<file path="src/rtl/baccarat_dealer_if.sv">
// Deal-path bundle between the dealer FSM and its environment (deck source, scorehand pair).
// Latency: none; this is wiring only.
// Backpressure: an illegal new_card code stalls the dealer in its current deal state.
interface baccarat_dealer_if #(
    parameter int CARD_W  = 4,
    parameter int SCORE_W = 4
);
    logic               start;
    logic [CARD_W-1:0]  new_card;
    logic [SCORE_W-1:0] pscore;
    logic [SCORE_W-1:0] dscore;
    logic [CARD_W-1:0]  pcard1;
    logic [CARD_W-1:0]  pcard2;
    logic [CARD_W-1:0]  pcard3;
    logic [CARD_W-1:0]  dcard1;
    logic [CARD_W-1:0]  dcard2;
    logic [CARD_W-1:0]  dcard3;
    logic               busy;
    logic               done;
    logic               player_win;
    logic               dealer_win;
    logic               tie;

    // Environment side: deck source, start request and the scorehand totals.
    modport master (
        output start, new_card, pscore, dscore,
        input  pcard1, pcard2, pcard3, dcard1, dcard2, dcard3,
        input  busy, done, player_win, dealer_win, tie
    );

    // Dealer side.
    modport slave (
        input  start, new_card, pscore, dscore,
        output pcard1, pcard2, pcard3, dcard1, dcard2, dcard3,
        output busy, done, player_win, dealer_win, tie
    );
endinterface

</file>
<file path="src/rtl/baccarat_dealer.sv">
// Deals one baccarat round into six card registers, applies third-card rules, registers the outcome.
// Latency: done 7..10 edges after the start-accept edge (counting that edge as 1), plus stall cycles.
// Backpressure: each deal state holds until new_card is a legal code 1..13; start ignored while busy.
module baccarat_dealer #(
    parameter int CARD_W  = 4,
    parameter int SCORE_W = 4
) (
    input  logic                 slow_clock,
    input  logic                 reset,
    baccarat_dealer_if.slave     bus
);

    typedef enum logic [3:0] {
        S_IDLE,
        S_DEAL_P1,
        S_DEAL_D1,
        S_DEAL_P2,
        S_DEAL_D2,
        S_EVAL,
        S_DEAL_P3,
        S_EVAL_D,
        S_DEAL_D3,
        S_FINAL,
        S_DONE
    } state_t;

    localparam logic [CARD_W-1:0]  CARD_MIN  = CARD_W'(1);
    localparam logic [CARD_W-1:0]  CARD_MAX  = CARD_W'(13);
    localparam logic [CARD_W-1:0]  CARD_TEN  = CARD_W'(10);
    localparam logic [SCORE_W-1:0] NATURAL   = SCORE_W'(8);
    localparam logic [SCORE_W-1:0] DRAW_MAX  = SCORE_W'(5);

    state_t             state_q, state_d;
    logic [CARD_W-1:0]  p1_q, p1_d, p2_q, p2_d, p3_q, p3_d;
    logic [CARD_W-1:0]  d1_q, d1_d, d2_q, d2_d, d3_q, d3_d;
    logic               pwin_q, pwin_d, dwin_q, dwin_d, tie_q, tie_d;

    logic               card_ok;
    logic [CARD_W-1:0]  p3_face;
    logic               banker_draws;

    assign card_ok = (bus.new_card >= CARD_MIN) && (bus.new_card <= CARD_MAX);
    // Face cards and tens count zero toward a baccarat total.
    assign p3_face = (p3_q >= CARD_TEN) ? '0 : p3_q;

    // Banker third-card table, indexed by banker total and the player's third-card value.
    always_comb begin
        banker_draws = 1'b0;
        if (bus.dscore <= SCORE_W'(2)) begin
            banker_draws = 1'b1;
        end else if (bus.dscore == SCORE_W'(3)) begin
            banker_draws = (p3_face != CARD_W'(8));
        end else if (bus.dscore == SCORE_W'(4)) begin
            banker_draws = (p3_face >= CARD_W'(2)) && (p3_face <= CARD_W'(7));
        end else if (bus.dscore == SCORE_W'(5)) begin
            banker_draws = (p3_face >= CARD_W'(4)) && (p3_face <= CARD_W'(7));
        end else if (bus.dscore == SCORE_W'(6)) begin
            banker_draws = (p3_face >= CARD_W'(6)) && (p3_face <= CARD_W'(7));
        end
    end

    // Next-state logic: deal sequencing, stand/draw decisions and outcome capture.
    always_comb begin
        state_d = state_q;
        p1_d    = p1_q;
        p2_d    = p2_q;
        p3_d    = p3_q;
        d1_d    = d1_q;
        d2_d    = d2_q;
        d3_d    = d3_q;
        pwin_d  = pwin_q;
        dwin_d  = dwin_q;
        tie_d   = tie_q;

        unique case (state_q)
            S_IDLE, S_DONE: begin
                if (bus.start) begin
                    p1_d    = '0;
                    p2_d    = '0;
                    p3_d    = '0;
                    d1_d    = '0;
                    d2_d    = '0;
                    d3_d    = '0;
                    pwin_d  = 1'b0;
                    dwin_d  = 1'b0;
                    tie_d   = 1'b0;
                    state_d = S_DEAL_P1;
                end
            end
            S_DEAL_P1: begin
                if (card_ok) begin
                    p1_d    = bus.new_card;
                    state_d = S_DEAL_D1;
                end
            end
            S_DEAL_D1: begin
                if (card_ok) begin
                    d1_d    = bus.new_card;
                    state_d = S_DEAL_P2;
                end
            end
            S_DEAL_P2: begin
                if (card_ok) begin
                    p2_d    = bus.new_card;
                    state_d = S_DEAL_D2;
                end
            end
            S_DEAL_D2: begin
                if (card_ok) begin
                    d2_d    = bus.new_card;
                    state_d = S_EVAL;
                end
            end
            S_EVAL: begin
                if ((bus.pscore >= NATURAL) || (bus.dscore >= NATURAL)) begin
                    state_d = S_FINAL;
                end else if (bus.pscore <= DRAW_MAX) begin
                    state_d = S_DEAL_P3;
                end else if (bus.dscore <= DRAW_MAX) begin
                    state_d = S_DEAL_D3;
                end else begin
                    state_d = S_FINAL;
                end
            end
            S_DEAL_P3: begin
                if (card_ok) begin
                    p3_d    = bus.new_card;
                    state_d = S_EVAL_D;
                end
            end
            S_EVAL_D: begin
                state_d = banker_draws ? S_DEAL_D3 : S_FINAL;
            end
            S_DEAL_D3: begin
                if (card_ok) begin
                    d3_d    = bus.new_card;
                    state_d = S_FINAL;
                end
            end
            S_FINAL: begin
                pwin_d  = (bus.pscore > bus.dscore);
                dwin_d  = (bus.dscore > bus.pscore);
                tie_d   = (bus.pscore == bus.dscore);
                state_d = S_DONE;
            end
            default: begin
                state_d = S_IDLE;
            end
        endcase
    end

    // State, card and outcome registers; reset clears everything at once, even mid-round.
    always_ff @(posedge slow_clock or posedge reset) begin
        if (reset) begin
            state_q <= S_IDLE;
            p1_q    <= '0;
            p2_q    <= '0;
            p3_q    <= '0;
            d1_q    <= '0;
            d2_q    <= '0;
            d3_q    <= '0;
            pwin_q  <= 1'b0;
            dwin_q  <= 1'b0;
            tie_q   <= 1'b0;
        end else begin
            state_q <= state_d;
            p1_q    <= p1_d;
            p2_q    <= p2_d;
            p3_q    <= p3_d;
            d1_q    <= d1_d;
            d2_q    <= d2_d;
            d3_q    <= d3_d;
            pwin_q  <= pwin_d;
            dwin_q  <= dwin_d;
            tie_q   <= tie_d;
        end
    end

    assign bus.pcard1     = p1_q;
    assign bus.pcard2     = p2_q;
    assign bus.pcard3     = p3_q;
    assign bus.dcard1     = d1_q;
    assign bus.dcard2     = d2_q;
    assign bus.dcard3     = d3_q;
    assign bus.busy       = (state_q != S_IDLE) && (state_q != S_DONE);
    assign bus.done       = (state_q == S_DONE);
    assign bus.player_win = pwin_q;
    assign bus.dealer_win = dwin_q;
    assign bus.tie        = tie_q;

endmodule

</file>
<file path="src/flat_wrapper.sv">
// flat-port wrapper written by rule: the top's interface ports become plain ports
module baccarat_dealer_flat 
#(
    parameter int CARD_W  = 4,
    parameter int SCORE_W = 4
)
  (slow_clock, reset, bus_start, bus_new_card, bus_pscore, bus_dscore, bus_pcard1, bus_pcard2, bus_pcard3, bus_dcard1, bus_dcard2, bus_dcard3, bus_busy, bus_done, bus_player_win, bus_dealer_win, bus_tie);
  baccarat_dealer_if #(.CARD_W(CARD_W), .SCORE_W(SCORE_W)) bus_i ();
  input  logic slow_clock;
  input  logic reset;
  input wire logic [$bits(bus_i.start)-1:0] bus_start;
  input wire logic [$bits(bus_i.new_card)-1:0] bus_new_card;
  input wire logic [$bits(bus_i.pscore)-1:0] bus_pscore;
  input wire logic [$bits(bus_i.dscore)-1:0] bus_dscore;
  output wire logic [$bits(bus_i.pcard1)-1:0] bus_pcard1;
  output wire logic [$bits(bus_i.pcard2)-1:0] bus_pcard2;
  output wire logic [$bits(bus_i.pcard3)-1:0] bus_pcard3;
  output wire logic [$bits(bus_i.dcard1)-1:0] bus_dcard1;
  output wire logic [$bits(bus_i.dcard2)-1:0] bus_dcard2;
  output wire logic [$bits(bus_i.dcard3)-1:0] bus_dcard3;
  output wire logic [$bits(bus_i.busy)-1:0] bus_busy;
  output wire logic [$bits(bus_i.done)-1:0] bus_done;
  output wire logic [$bits(bus_i.player_win)-1:0] bus_player_win;
  output wire logic [$bits(bus_i.dealer_win)-1:0] bus_dealer_win;
  output wire logic [$bits(bus_i.tie)-1:0] bus_tie;
  assign bus_i.start = bus_start;
  assign bus_i.new_card = bus_new_card;
  assign bus_i.pscore = bus_pscore;
  assign bus_i.dscore = bus_dscore;
  assign bus_pcard1 = bus_i.pcard1;
  assign bus_pcard2 = bus_i.pcard2;
  assign bus_pcard3 = bus_i.pcard3;
  assign bus_dcard1 = bus_i.dcard1;
  assign bus_dcard2 = bus_i.dcard2;
  assign bus_dcard3 = bus_i.dcard3;
  assign bus_busy = bus_i.busy;
  assign bus_done = bus_i.done;
  assign bus_player_win = bus_i.player_win;
  assign bus_dealer_win = bus_i.dealer_win;
  assign bus_tie = bus_i.tie;
  baccarat_dealer #(.CARD_W(CARD_W), .SCORE_W(SCORE_W)) u_core (.slow_clock(slow_clock), .reset(reset), .bus(bus_i));
endmodule
</file>
<file path="config.mk">
export PLATFORM = asap7
export DESIGN_NAME = baccarat_dealer_flat
export DESIGN_NICKNAME = d
export VERILOG_FILES = /design/src/rtl/baccarat_dealer_if.sv /design/src/rtl/baccarat_dealer.sv /design/src/flat_wrapper.sv
export SDC_FILE = /design/constraint.sdc
export NUM_CORES = 1
export LEC_CHECK = 0
export BUFFER_PORTS_ARGS = -buffer_cell BUFx2_ASAP7_75t_R
export CAP_MARGIN = 25
export CORE_AREA = 3 3 12.2 12.4
export CORNER = WC
export CTS_CLUSTER_DIAMETER = 30
export DETAILED_ROUTE_END_ITERATION = 16
export DIE_AREA = 0 0 15.2 15.4
export PLACE_DENSITY = 0.62
export SLEW_MARGIN = 10
export SYNTH_ARGS = -nofsm -noshare
export SYNTH_HDL_FRONTEND = slang
export SYNTH_SLANG_ARGS = --single-unit
</file>
<file path="constraint.sdc">
# times in ps, capacitances in fF
create_clock -name slow_clock -period 410 [get_ports slow_clock]
set_input_delay 41 -clock slow_clock [delete_from_list [all_inputs] [get_ports slow_clock]]
set_output_delay 41 -clock slow_clock [all_outputs]
set_load 2 [all_outputs]
</file>
* Yosys cells after proc, flatten, opt, wreduce, memory -nomap -nowiden
Cells that the tools add are included.
** Word-level totals
- Input bits :: 15
- Logic and storage cells :: 102
- Bits in registers :: 31
- Output and inout bits :: 29
** Cells by class
- Reduce and logical (&&, ||, !) cells :: 24
- Equal/unequal tests :: 24
- $lt $le $gt $ge :: 14
- Multiplexer cells :: 30
** Operators with widths (count)
- two-way mux 4 bit :: 12
- one-hot mux 4 bit (2 select lines) :: 6
- one-hot mux 4 bit (10 select lines) :: 1
- == test 4 x 3 -> 1 bit, second input constant :: 7
- AND reduction 3 bit :: 6
- nonzero test 2 bit :: 7
- == test 4 x 2 -> 1 bit, second input constant :: 3
- == test 4 bit, second input constant :: 3
- >= comparator 4 bit, second input constant :: 3
- less-or-equal comparator 4 x 3 -> 1 bit, second input constant :: 3
- inequality test 2 x 1 -> 1 bit, second input constant :: 6
- >= comparator 4 x 3 -> 1 bit, second input constant :: 2
- > comparator 4 bit :: 2
- two-way mux 1 bit :: 8
- inequality test 4 bit, second input constant :: 2
- AND reduction 7 bit :: 1
- one-hot mux 1 bit (2 select lines) :: 3
- logical AND 1 bit :: 5
- == test 4 x 1 -> 1 bit, second input constant :: 1
- == test 4 bit :: 1
- >= comparator 4 x 1 -> 1 bit, second input constant :: 1
- >= comparator 4 x 2 -> 1 bit, second input constant :: 1
- less-or-equal comparator 4 x 2 -> 1 bit, second input constant :: 1
- less-or-equal comparator 4 bit, second input constant :: 1
- other kinds (6) :: 6

* Longest topological paths before layout
Gate-level depths: netlist of run 1.
- Depth after elaboration :: 11
- Depth in mapped cells :: 8
- Depth with buffers taken out :: 5

* Worst setup path before layout of run 1
OpenSTA, ideal clock, no wires.
- Kind :: register -> register
- Start :: register u_core.state_q[0]
- End :: register u_core.p2_q[3], in the netlist u_core.bus.pcard2[3]
- Setup slack :: 19.2 ps
- Stages on the path, launching flop included :: 8
- Period minus slack after synthesis :: 390.8 ps
- Data arrival time :: 357.8 ps
- Cells stage by stage :: DFFASRHQNx1 > INVx1 > NAND2x1 > OR4x1 > BUFx6f > NAND2x1 > OA211x2 > BUFx3
** On the way
- Cells in the longest elaborated chain, start to end :: 4
- Elaborated cells between the ends (all ways) :: 9
- Those cells by class :: 4 x eq/ne; 1 x mux; 4 x reduce/logical
** Ends and longest elaborated chain
- start, declared :: line baccarat_dealer.sv:33 : state_t state_q, state_d;
- start signal, assigned :: line baccarat_dealer.sv:166 : state_q <= state_d;
- == test 4 bit / zero test 4 bit (equally long branches) :: line baccarat_dealer.sv:75 : unique case (state_q)
- OR reduction 2 bit :: line baccarat_dealer.sv:75
- inequality test 2 bit (no source line) / nonzero test 2 bit (equally long branches)
- AND reduction 3 bit (no source line)
- end signal, assigned :: line baccarat_dealer.sv:168 : p2_q <= p2_d;
- end, declared :: line baccarat_dealer.sv:34 : logic [CARD_W-1:0] p1_q, p1_d, p2_q, p2_d, p3_q, p3_d;
Parallel ways exist; a longest one is shown, timed or not.
A chain may end at the register's enable or synchronous reset.

* Worst setup path in the final report of run 1
- Start :: register u_core.state_q[3]
- End :: register u_core.p2_q[3], in the netlist u_core.bus.pcard2[3]
The elaborated chain is that of the path after synthesis.

==> impl_results.md, run 1 <==
- Run status: completed
- Main combinational cell family by area after synthesis: simple AND/OR/NAND/NOR gates
- Setup CP Type: register to register
- Die Width: 15.2 um
- M4 routed WL: 90 um
- Worst-path fanout max: 8
- Final Hold Vio Count: 0
- Clock skew: 6.60 ps
- Total track usage: 3.44%
- Leak pwr: 323 nW
- Synth top area cells: DFFASRHQNx1 41%, OA211x2 8.1%, NAND2x1 6.9%, INVx1 6.3%, BUFx6f 6.0%
- Fraction of layout instances using a drive strength above 1: 37.3%
- Worst Setup End Kind: register
- Post-synthesis xor/xnor area fraction: 2.22%
- CP cell instances: BUFx2 > NAND2x1 > OR4x1 > NAND2x1 > OA211x2
- Startpoint Class: register
- Final nets: 301
- Synth cell types: 30
- Die Y-Extent: 15.4 um
- Routed wire length: 668 um
- Pin count of the biggest net entering global routing: 32
- Mapped cell area: 29.0 um2
- Crit-path max cell delay: 114 ps
- TritonCTS Buffers: 5
- H-tree depth: 2
- Max Cap Viol: 0
- Data required time of the worst path: 458 ps
- First-pass GRT wire length: 1.03 mm
- Maximum clock rate: 2500 MHz
- Crit. Startpoint: u_core.state_q[3]
- Fin. max-slew vios: 0
- CTS tree: built
- RSZ-0062 raised after global routing: no
- Period utilization: 97.5%
- # IOs: 44
- Adder-cell share of the synthesized area: 0%
- CTS clock-pin slew for the worst setup and hold paths: 43 ps
- Worst path most repeated cell: NAND2x1
- Clock Tree Buf Depth: 2
- Min cycle time layout: 400 ps
- Maximum vdd drop: 0.00228 V
- Pwr Density: 11,200 nW/um2
- CP arrival: 448 ps
- DRT Pass-1 Iters: 4
- Area Growth Syn to Fin: 19.0%
- Routed via count: 2,093
- M2 wire length: 248 um
- M3 WL post-DR: 301 um
- Slew @ Worst Pin: 209 ps
- Setup TNS: 0 ps
- Per-cell routed wire length: 1.89 um
- Avg Vias per Cell: 5.93
- Dominant cell type by area after synthesis: DFFASRHQNx1
- Hold-fix buffers, CTS: 0
- Hold crit path type: input port to register
- Initial Util: 35.6%
- Slew HR: 34.5%
- Initial DRC count: 76
- DP HPWL: 545 um
- Non-filler instance count after layout: 353
- Vias in the first global route: 1,876
- Yosys warning count: 1
- GRT Residual Overflow: 0
- Slowest-stage cell, CP: DFFASRHQNx1
- CTS root buf: BUFx2
- Syn Inst Count: 218
- HP Start: bus_pscore[3]
- Worst-Skew Late Latency: 74 ps
- Crit Reg-Reg Startpoint: u_core.state_q[3]
- CTS sink cnt: 31
- PortBufs: 43
- Residual DRC: 0
- Synth top area share: 40.6%
- Dpl cells: 341
- GP Congestion: 0.511
- Compound-gate portion of the synthesized area: 19.4%
- Diode count: 0
- Core Area: 81.3 um2
- Final setup vio count: 0
- Sequential fraction of the synthesis area: 40.6%
- Die area: 234 um2
- Antenna Violating Nets Remaining: 0
- #FFs+latches synth: 31
- Cell row count: 33
- Syn avg cell area: 0.133 um2
- Simple-Gate Fraction of Synth Area: 21.0%
-- kinds of logic after synthesis --
family / after synthesis
buffers and inverters: 69
AND/OR/NAND/NOR: 65
AO/OA/AOI/OAI: 48
flip-flops: 31
XOR/XNOR: 4
other: 1
-- sequential cells by signal (all words and copies together) (netlist names) --
| signal | cells |
|---|---|
| u_core.bus.dcard3 | 4 |
| u_core.bus.pcard3 | 4 |
| u_core.bus.tie | 1 |
| u_core.bus.dcard2 | 4 |
| u_core.bus.dcard1 | 4 |
| u_core.bus.pcard2 | 4 |
| u_core.bus.player_win | 1 |
| u_core.bus.pcard1 | 4 |
| u_core.bus.dealer_win | 1 |
| u_core.state_q | 4 |
-- report_power, final --
part | total, W | internal [W] | switching, W
registers | 0.000126 | 0.000104 | 0.0000215
logic | 0.000215 | 0.000107 | 0.000107
clock network | 0.0000467 | 0.0000243 | 0.0000223
total | 0.000387 | 0.000235 | 0.000151
-- path summary, 6_finish.rpt --
check	to	slack, ps	depth (start not counted)
worst min register to register	u_core.bus.dcard2[3]	99	2
worst min-delay path	u_core.bus.dealer_win	7	3
worst max-delay path	u_core.bus.pcard2[3]	10	5
min in group asynchronous	u_core.bus.dcard1[1]	8	2
max in group asynchronous	u_core.bus.pcard1[2]	345	2
worst max register to register	u_core.bus.pcard2[3]	10	5
-- metal layers --
| metal | track usage [%] | share of wire (%) | up-vias |
|---|---|---|---|
| M3 | 5.99 | 45 | 92 |
| M5 | 1.40 | 4.2 | 0 |
| M7 | 0 | 0 | - |
| M4 | 2.34 | 13 | 24 |
| M1 | - | - | 822 |
| M6 | 0 | 0 | 0 |
| M2 | 7.29 | 37 | 1155 |
-- placed cells by master, fill, tap and decap left out, drive strengths merged --
master     instances
XNOR2              3
AO221              2
INV               42
DFFASRHQN         31
AO32               1
TIEHI             31
NAND3              1
OR4                4
XOR2               1
NOR2               3
OR2                1
AOI21              2
OA31               1
AND4               7
OA21               5
NAND2             24
AO21               7
AND3               7
BUF               66
AND5               2
AND2               4
AO22               5
OR3               10
OR5                2
OA22               2
OA211             20
OAI21              3
-- worst max-delay path, delay by kind of cell (launching register included) --
family,cells,cell delay [ps]
buf+inv,1,58
compound gates,1,43
simple gates,3,157
flops,1,114
-- layout make-up --
| type | count | area (um2) |
|---|---|---|
| Multi-Input combinational cell | 117 | 12.3 |
| Inverter | 42 | 1.88 |
| Tap cell | 66 | 1.92 |
| Fill cell | 452 | 46.9 |
| Sequential cell | 31 | 11.8 |
| Clock buffer | 8 | 0.787 |
| Tie cell | 31 | 1.36 |
| Timing Repair Buffer | 58 | 4.40 |
-- through the flow --
stage | worst slack [ps] | util [%] | total power, W | hold slack (ps) | area (um2)
CTS | 3.20 | 42.2 | 0.000388 | 5.42 | 34.3
finish | 10.5 | 42.4 | 0.000387 | 7.23 | 34.5
detailed placement | 3.97 | 40.9 | 0.000339 | 94.6 | 33.3
global placement | 16.9 | 40.9 | 0.000337 | 93.5 | 33.3
floorplan | 19.2 | - | 0.000337 | 52.7 | 30.3
global route | 2.69 | 42.4 | 0.000406 | 0.592 | 34.5
-- Yosys cell counts, drive strengths merged --
| cell type | number |
|---|---|
| DFFASRHQN | 31 |
| AOI21 | 2 |
| AO32 | 1 |
| OA22 | 2 |
| OR5 | 2 |
| AND2 | 4 |
| TIEHI | 1 |
| OR3 | 10 |
| XOR2 | 1 |
| AND5 | 2 |
| OA21 | 5 |
| AND3 | 7 |
| OR4 | 4 |
| AND4 | 7 |
| NAND2 | 24 |
| INV | 42 |
| OA211 | 20 |
| AO221 | 2 |
| OAI21 | 3 |
| AO21 | 7 |
| NOR2 | 3 |
| NAND3 | 1 |
| XNOR2 | 3 |
| BUF | 27 |
| AO22 | 5 |
| OA31 | 1 |
| OR2 | 1 |
-- repair_timing --
| item | CTS | global route |
|---|---|---|
| gates resized for setup | 0 | 2 |
| setup buffers | 2 | 2 |
| endpoints found under the hold margin | 0 | 0 |
| setup endpoints to repair | 4 | 1 |
(Power assumes the default switching activity.)
==> inputs of run 2 (changes only) <==
--- a/config.mk
+++ b/config.mk
@@ -5,14 +5,15 @@
 export SDC_FILE = /design/constraint.sdc
 export NUM_CORES = 1
 export LEC_CHECK = 0
+export ABC_AREA = 1
 export BUFFER_PORTS_ARGS = -buffer_cell BUFx2_ASAP7_75t_R
 export CAP_MARGIN = 25
-export CORE_AREA = 3 3 12.2 12.4
+export CORE_AREA = 3 3 12.5 12.7
 export CORNER = WC
 export CTS_CLUSTER_DIAMETER = 30
 export DETAILED_ROUTE_END_ITERATION = 16
-export DIE_AREA = 0 0 15.2 15.4
-export PLACE_DENSITY = 0.62
+export DIE_AREA = 0 0 15.5 15.7
+export PLACE_DENSITY = 0.61
 export SLEW_MARGIN = 10
 export SYNTH_ARGS = -nofsm -noshare
 export SYNTH_HDL_FRONTEND = slang
==> impl_results.md, run 2 <==
- Slew @ Worst Pin: 208 ps (-1.51 ps)
- Setup CP Type: register to output port
- Maximum vdd drop: 0.00284 V (+25%)
- RSZ-0062 raised after global routing: yes
- CTS tree: built
- Sequential fraction of the synthesis area: 38.0% (-2.5 points)
- Yosys warning count: 1 (unchanged)
- Clock skew: 6.45 ps (-0.148 ps)
- Synth Flop Type: DFFASRHQNx1
- Routed wire length: 674 um (+0.90%)
- Crit-path max cell delay: 130 ps (+16 ps)
- DRT Pass-1 Iters: 3 (-1)
- Most common cell after layout, fill and taps aside: BUFx2
- CTS sink cnt: 31 (unchanged)
- Fraction of layout instances using a drive strength above 1: 37.3% (about the same)
- Diode count: 0 (unchanged)
- Pwr Density: 10,400 nW/um2 (-7.7%)
- Synth cell types: 26 (-13%)
- Syn avg cell area: 0.127 um2 (-4.7%)
- Fin. max-slew vios: 0 (unchanged)
- Syn Inst Count: 244 (+12%)
- H-tree depth: 2 (unchanged)
- #FFs+latches synth: 31 (unchanged)
- Core Area: 89.3 um2 (+9.8%)
- Per-cell routed wire length: 1.59 um (-16%)
- Post-synth top cells: 48 x INVx1, 40 x OAI21x1, 31 x DFFASRHQNx1
- PortBufs: 43 (unchanged)
- Commonest cells after routing, fill and taps aside: 73 x BUFx2, 46 x INVx1, 40 x OAI21x1
- Slowest-stage cell, CP: DFFASRHQNx1
- DP HPWL: 573 um (+5.0%)
- Avg Vias per Cell: 5.33 (-10%)
- Initial DRC count: 17 (-78%)
- CTS clock-pin slew for the worst setup and hold paths: 51 ps (+8 ps)
- Routed via count: 2,261 (+8.0%)
- Worst-Skew Late Latency: 75 ps (about the same)
- Period utilization: 98.3% (+0.89 points)
- Run status: completed
- Worst-path fanout max: 5 (-3)
- Die Y-Extent: 15.7 um (+1.9%)
- Clock Tree Buf Depth: 2 (unchanged)
- Total track usage: 3.39% (-0.055 points)
- # IOs: 44 (unchanged)
- CP arrival: 362 ps (-85 ps)
- Mapped cell area: 30.9 um2 (+6.7%)
- Hold crit path type: input port to asynchronous set/reset pin
- Data required time of the worst path: 369 ps (-89 ps)
- TritonCTS Buffers: 5 (unchanged)
- Final Hold Vio Count: 0 (unchanged)
- CTS root buf: BUFx2
- Area Growth Syn to Fin: 32.0%
- Startpoint Class: register
- Pin count of the biggest net entering global routing: 32 (unchanged)
- Final setup vio count: 0 (unchanged)
- Slew HR: 35.0% (+0.47 points)
- Residual DRC: 0 (unchanged)
- Dpl cells: 396 (+16%)
- CP cell instances: NAND2x1 > NOR2x1 > OR2x2 > INVx2 > BUFx6f
- Die Width: 15.5 um (+2.0%)
- Synth top area cells: DFFASRHQNx1 38%, OAI21x1 15%, NOR2x1 7.9%, INVx1 6.8%, NAND2x1 5.9%
- Worst Setup End Kind: output port
- Non-filler instance count after layout: 424 (+20%)
- Maximum clock rate: 2480 MHz (-0.91%)
- Dominant cell type by area after synthesis: DFFASRHQNx1
- GP Congestion: 0.518 (+1.3%)
- Vias in the first global route: 2,143 (+14%)
- GRT Residual Overflow: 0 (unchanged)
- First-pass GRT wire length: 1.07 mm (+3.9%)
- Cell row count: 35 (+6.1%)
- Synth top area share: 38.0% (-2.5 points)
- Min cycle time layout: 403 ps (+3.66 ps)
- Async set-reset flop share out of synthesis: 100% (unchanged)
- Die area: 243 um2 (+4.0%)
- Setup TNS: 0 ps (unchanged)
- Antenna Violating Nets Remaining: 0 (unchanged)
- Max Cap Viol: 0 (unchanged)
- Most common cell in the netlist: INVx1
- Initial Util: 34.6% (-1.0 points)
- Leak pwr: 443 nW (+37%)
- Final nets: 368 (+22%)
## run 2: changes by cell type in the layout (fill, tap and decap cells not counted), moves of 7 or more
| cell | before | now |
|---|---|---|
| AOI21x1 | 2 | 15 |
| NAND2x2 | 1 | 11 |
| OA211x2 | 20 | 1 |
| OAI21x1 | 3 | 40 |
| AND4x1 | 7 | 0 |
| BUFx2 | 60 | 73 |
| AND2x2 | 4 | 11 |
| NOR2x1 | 3 | 27 |
| INVx1 | 39 | 46 |
## run 2: through the flow
stage               power [W]  hold slack [ps]  instance area (um2)  worst slack, ps  utilization [%]
global placement     0.000358             81.8                 38.1             13.6             42.6
CTS                  0.000412             6.62                 39.4            -2.76             44.1
floorplan            0.000297             48.0                 32.2             4.82                -
detailed placement   0.000359             82.5                 38.1             7.13             42.6
global route         0.000445             6.60                 40.8            -9.09             45.7
finish               0.000423             5.80                 40.8             6.79             45.7
## run 2: what timing repair did
action | CTS | global route
pin swaps | 4 | 7
setup endpoints to repair | 1 | 21
gates cloned | 0 | 0
gates resized for setup | 1 | 7
endpoints found under the hold margin | 2 | 0
setup buffers | 5 | 13
hold buffers | 2 | 0
## run 2: layout make-up
type,count,area [um2]
clock buffers,7,0.714
clock inverters,1,0.0875
fillers,486,48.5
inverters,53,2.45
multi-input cells,155,16.5
flip-flops and latches,31,11.8
well taps,70,2.04
tie cells,31,1.36
repair buffers,76,5.83
## run 2: power breakdown
part / switching [W] / leakage [nW] / internal (W)
registers: 0.0000195 / 64.1 / 0.0000977
logic: 0.000143 / 366 / 0.000114
clock network: 0.0000247 / 12.7 / 0.0000235
## run 2: path summary, 6_finish.rpt
kind	slack [ps]	endpoint	cells past startpoint	startpoint
min	6	u_core.bus.dcard1[0]	2	reset
max reg2reg	10	u_core.bus.pcard2[2]	6	u_core.state_q[2]
min reg2reg	80	u_core.bus.dcard2[2]	1	u_core.bus.dcard2[2]
max	7	bus_busy	5	u_core.state_q[0]
max in group asynchronous	349	u_core.state_q[1]	2	reset
min in group slow_clock	11	u_core.bus.pcard1[3]	3	bus_new_card[3]
## run 2: metal layers
| metal | wire length [um] | track usage [%] |
|---|---|---|
| M2 | 260 | 7.18 |
| M3 | 318 | 6.48 |
| M4 | 60 | 1.62 |
| M5 | 34 | 1.21 |
| M6 | 0 | 0 |
| M7 | 0 | 0 |
## run 2: worst max-delay path, delay by kind of cell (launching register included)
family / cells / cell delay (ps)
buffers and inverters: 2 / 36
flip-flops: 1 / 130
AND/OR/NAND/NOR: 3 / 121
## run 2: logic make-up (layout without fill, tap and decap cells)
logic type	Yosys count	in the layout	synth area share (%)
AOI/OAI and AO/OA	70	70	25.5
xor gates and xnor gates	2	2	1.04
adders and majority gates	1	1	0.425
buffers and inverters	57	137	9.20
DFF	31	31	38.0
other	1	31	0.142
and+or+nand+nor	82	82	25.6
==> inputs of run 3 (changes only) <==
--- a/config.mk
+++ b/config.mk
@@ -8,12 +8,12 @@
 export ABC_AREA = 1
 export BUFFER_PORTS_ARGS = -buffer_cell BUFx2_ASAP7_75t_R
 export CAP_MARGIN = 25
-export CORE_AREA = 3 3 12.5 12.7
+export CORE_AREA = 3 3 11.9 12.1
 export CORNER = WC
 export CTS_CLUSTER_DIAMETER = 30
 export DETAILED_ROUTE_END_ITERATION = 16
-export DIE_AREA = 0 0 15.5 15.7
-export PLACE_DENSITY = 0.61
+export DIE_AREA = 0 0 14.9 15.1
+export PLACE_DENSITY = 0.67
 export SLEW_MARGIN = 10
 export SYNTH_ARGS = -nofsm -noshare
 export SYNTH_HDL_FRONTEND = slang
==> impl_results.md, run 3 (synthesis gave the netlist of run 2 again) <==
- Residual DRC: 0 (unchanged)
- Fraction of layout instances using a drive strength above 1: 34.2% (-3.1 points)
- Most common cell after layout, fill and taps aside: BUFx2
- Commonest cells after routing, fill and taps aside: 65 x BUFx2, 47 x INVx1, 40 x OAI21x1
- Final setup vio count: 0 (unchanged)
- Startpoint Class: register
- Max Cap Viol: 0 (unchanged)
- Routed wire length: 658 um (-2.4%)
- Routed via count: 2,249 (-0.53%)
- Die Y-Extent: 15.1 um (-3.8%)
- Core Area: 76.5 um2 (-14%)
- Vias in the first global route: 2,215 (+3.4%)
- First-pass GRT wire length: 1.06 mm (-0.28%)
- TritonCTS Buffers: 5 (unchanged)
- Worst Slack Setup Final: 14.1 ps (+7.33 ps)
- Hold crit path type: input port to asynchronous set/reset pin
- Worst Setup End Kind: output port
- Worst hold margin: 8.09 ps (+2.29 ps)
- CTS root buf: BUFx2
- Worst-Skew Late Latency: 74 ps (about the same)
- Pin count of the biggest net entering global routing: 32 (unchanged)
- Slew @ Worst Pin: 203 ps (-5.39 ps)
- Per-cell routed wire length: 1.62 um (+2.0%)
- Cell row count: 32 (-8.6%)
- Setup CP Type: register to output port
- CTS tree: built
- Avg Vias per Cell: 5.54 (+3.9%)
- Area Growth Syn to Fin: 27.7%
- Crit Reg-Reg Startpoint: u_core.state_q[3]
- CP arrival: 355 ps (-7 ps)
- Fin. max-slew vios: 0 (unchanged)
- Initial Util: 40.4% (+5.8 points)
- Min cycle time layout: 396 ps (-7.33 ps)
- H-tree depth: 2 (unchanged)
- Final Hold Vio Count: 0 (unchanged)
- Die Width: 14.9 um (-3.9%)
- Data required time of the worst path: 369 ps (about the same)
- DP HPWL: 565 um (-1.4%)
- Area of the multi-input gates: 16.4 um2 (-1.1%)
- Final nets: 357 (-3.0%)
- Seq pwr share: 28.4% (+0.7 points)
- P_int: 0.000228 W (-2.7%)
- Clock skew: 5.81 ps (-0.639 ps)
- GP Congestion: 0.521 (+0.62%)
- Leak pwr: 421 nW (-4.8%)
- Clock Tree Buf Depth: 2 (unchanged)
- Diode count: 0 (unchanged)
- FILL cells: 481 (-1.0%)
- Total track usage: 3.66% (+0.27 points)
- RSZ-0062 raised after global routing: yes
- Pwr Density: 10,400 nW/um2 (+0.43%)
- Sw Ratio: 44.3% (-0.050 points)
- Comb power frac: 60.2% (-0.6 points)
- Period utilization: 96.6% (-1.8 points)
- Storage cell area: 11.8 um2 (unchanged)
- Crit. Startpoint: u_core.state_q[0]
- Worst-path fanout max: 4 (-1)
- Maximum clock rate: 2530 MHz (+1.9%)
- Clock share of power: 11.4% (about the same)
- DRT Pass-1 Iters: 2 (-1)
- Pre-CTS WS: 18.6 ps (+11.4 ps)
- GRT Residual Overflow: 0 (unchanged)
- Initial DRC count: 30 (+13)
- Slew HR: 36.7% (+1.7 points)
- # IOs: 44 (unchanged)
- Maximum vdd drop: 0.00252 V (-11%)
- Die area: 225 um2 (-7.5%)
- CTS sink cnt: 31 (unchanged)
- Run status: completed
- Antenna Violating Nets Remaining: 0 (unchanged)
- CTS clock-pin slew for the worst setup and hold paths: 45 ps (-6 ps)
- Reg2reg setup slack: 16 ps (+6 ps)
- P_sw: 0.000182 W (-2.9%)
- PortBufs: 43 (unchanged)
==> run 3: cell types whose count changed in the layout (fill, tap and decap cells not counted), sizes merged <==
cell / change
BUF: -11
INV: -1
==> run 3: routing by layer <==
layer	global-route usage, %	vias to the layer above	wire length (um)
M1	-	919	-
M2	7.25	1196	246
M3	7.13	108	308
M4	1.85	26	61
M5	1.60	0	41
M6	0	0	0
M7	0	-	0
==> run 3: final timing paths <==
kind,to,depth (start not counted)
worst max-delay path,bus_busy,5
worst min register to register,u_core.bus.dcard2[3],1
worst min-delay path,u_core.bus.dcard1[1],2
min in group slow_clock,u_core.bus.pcard3[0],3
max in group asynchronous,u_core.state_q[1],2
worst max register to register,u_core.bus.pcard3[1],6
==> run 3: power by group through the flow <==
stage                     combinational [W]  clock (W)  sequential (W)
final                              0.000247  0.0000470        0.000117
after global routing               0.000264  0.0000503        0.000118
after CTS                          0.000246  0.0000478        0.000117
after detailed placement           0.000241          0        0.000119
after global placement             0.000240          0        0.000119
after floorplan                    0.000179          0        0.000118
==> run 3: final cells by class <==
type                            instances  share of cell area, %
Multi-Input combinational cell        155                   41.5
Sequential cell                        31                   29.8
Timing Repair Buffer                   65                   12.5
Inverter                               53                   6.17
Tap cell                               64                   4.73
Tie cell                               31                   3.44
Clock buffer                            7                   1.88
==> run 3: timing repair <==
action                                  CTS  global route
hold buffers                              2             0
endpoints found under the setup margin    1             3
setup buffers                             3             3
endpoints found under the hold margin     2             0
gates resized for setup                   0             3
pin swaps                                 2             3
==> run 3: metrics by stage <==
step	util (%)	setup TNS (ps)	cell area, um2	std cells	power (W)
2_1_floorplan	-	0	32.2	274	0.000297
3_3_place_gp	49.6	0	38.0	391	0.000359
3_5_place_dp	49.6	0	38.0	391	0.000361
4_1_cts	51.1	0	39.1	403	0.000411
5_1_grt	51.6	-4.55	39.5	406	0.000433
6_report	51.6	0	39.5	406	0.000411
==> run 3: critical path, cell delays in order (launching register included) <==
cell and delay (ps):
DFFASRHQNx1 126, NAND2x1 39, NOR2x1 33, OR2x2 42
INVx1 13, BUFx3 28
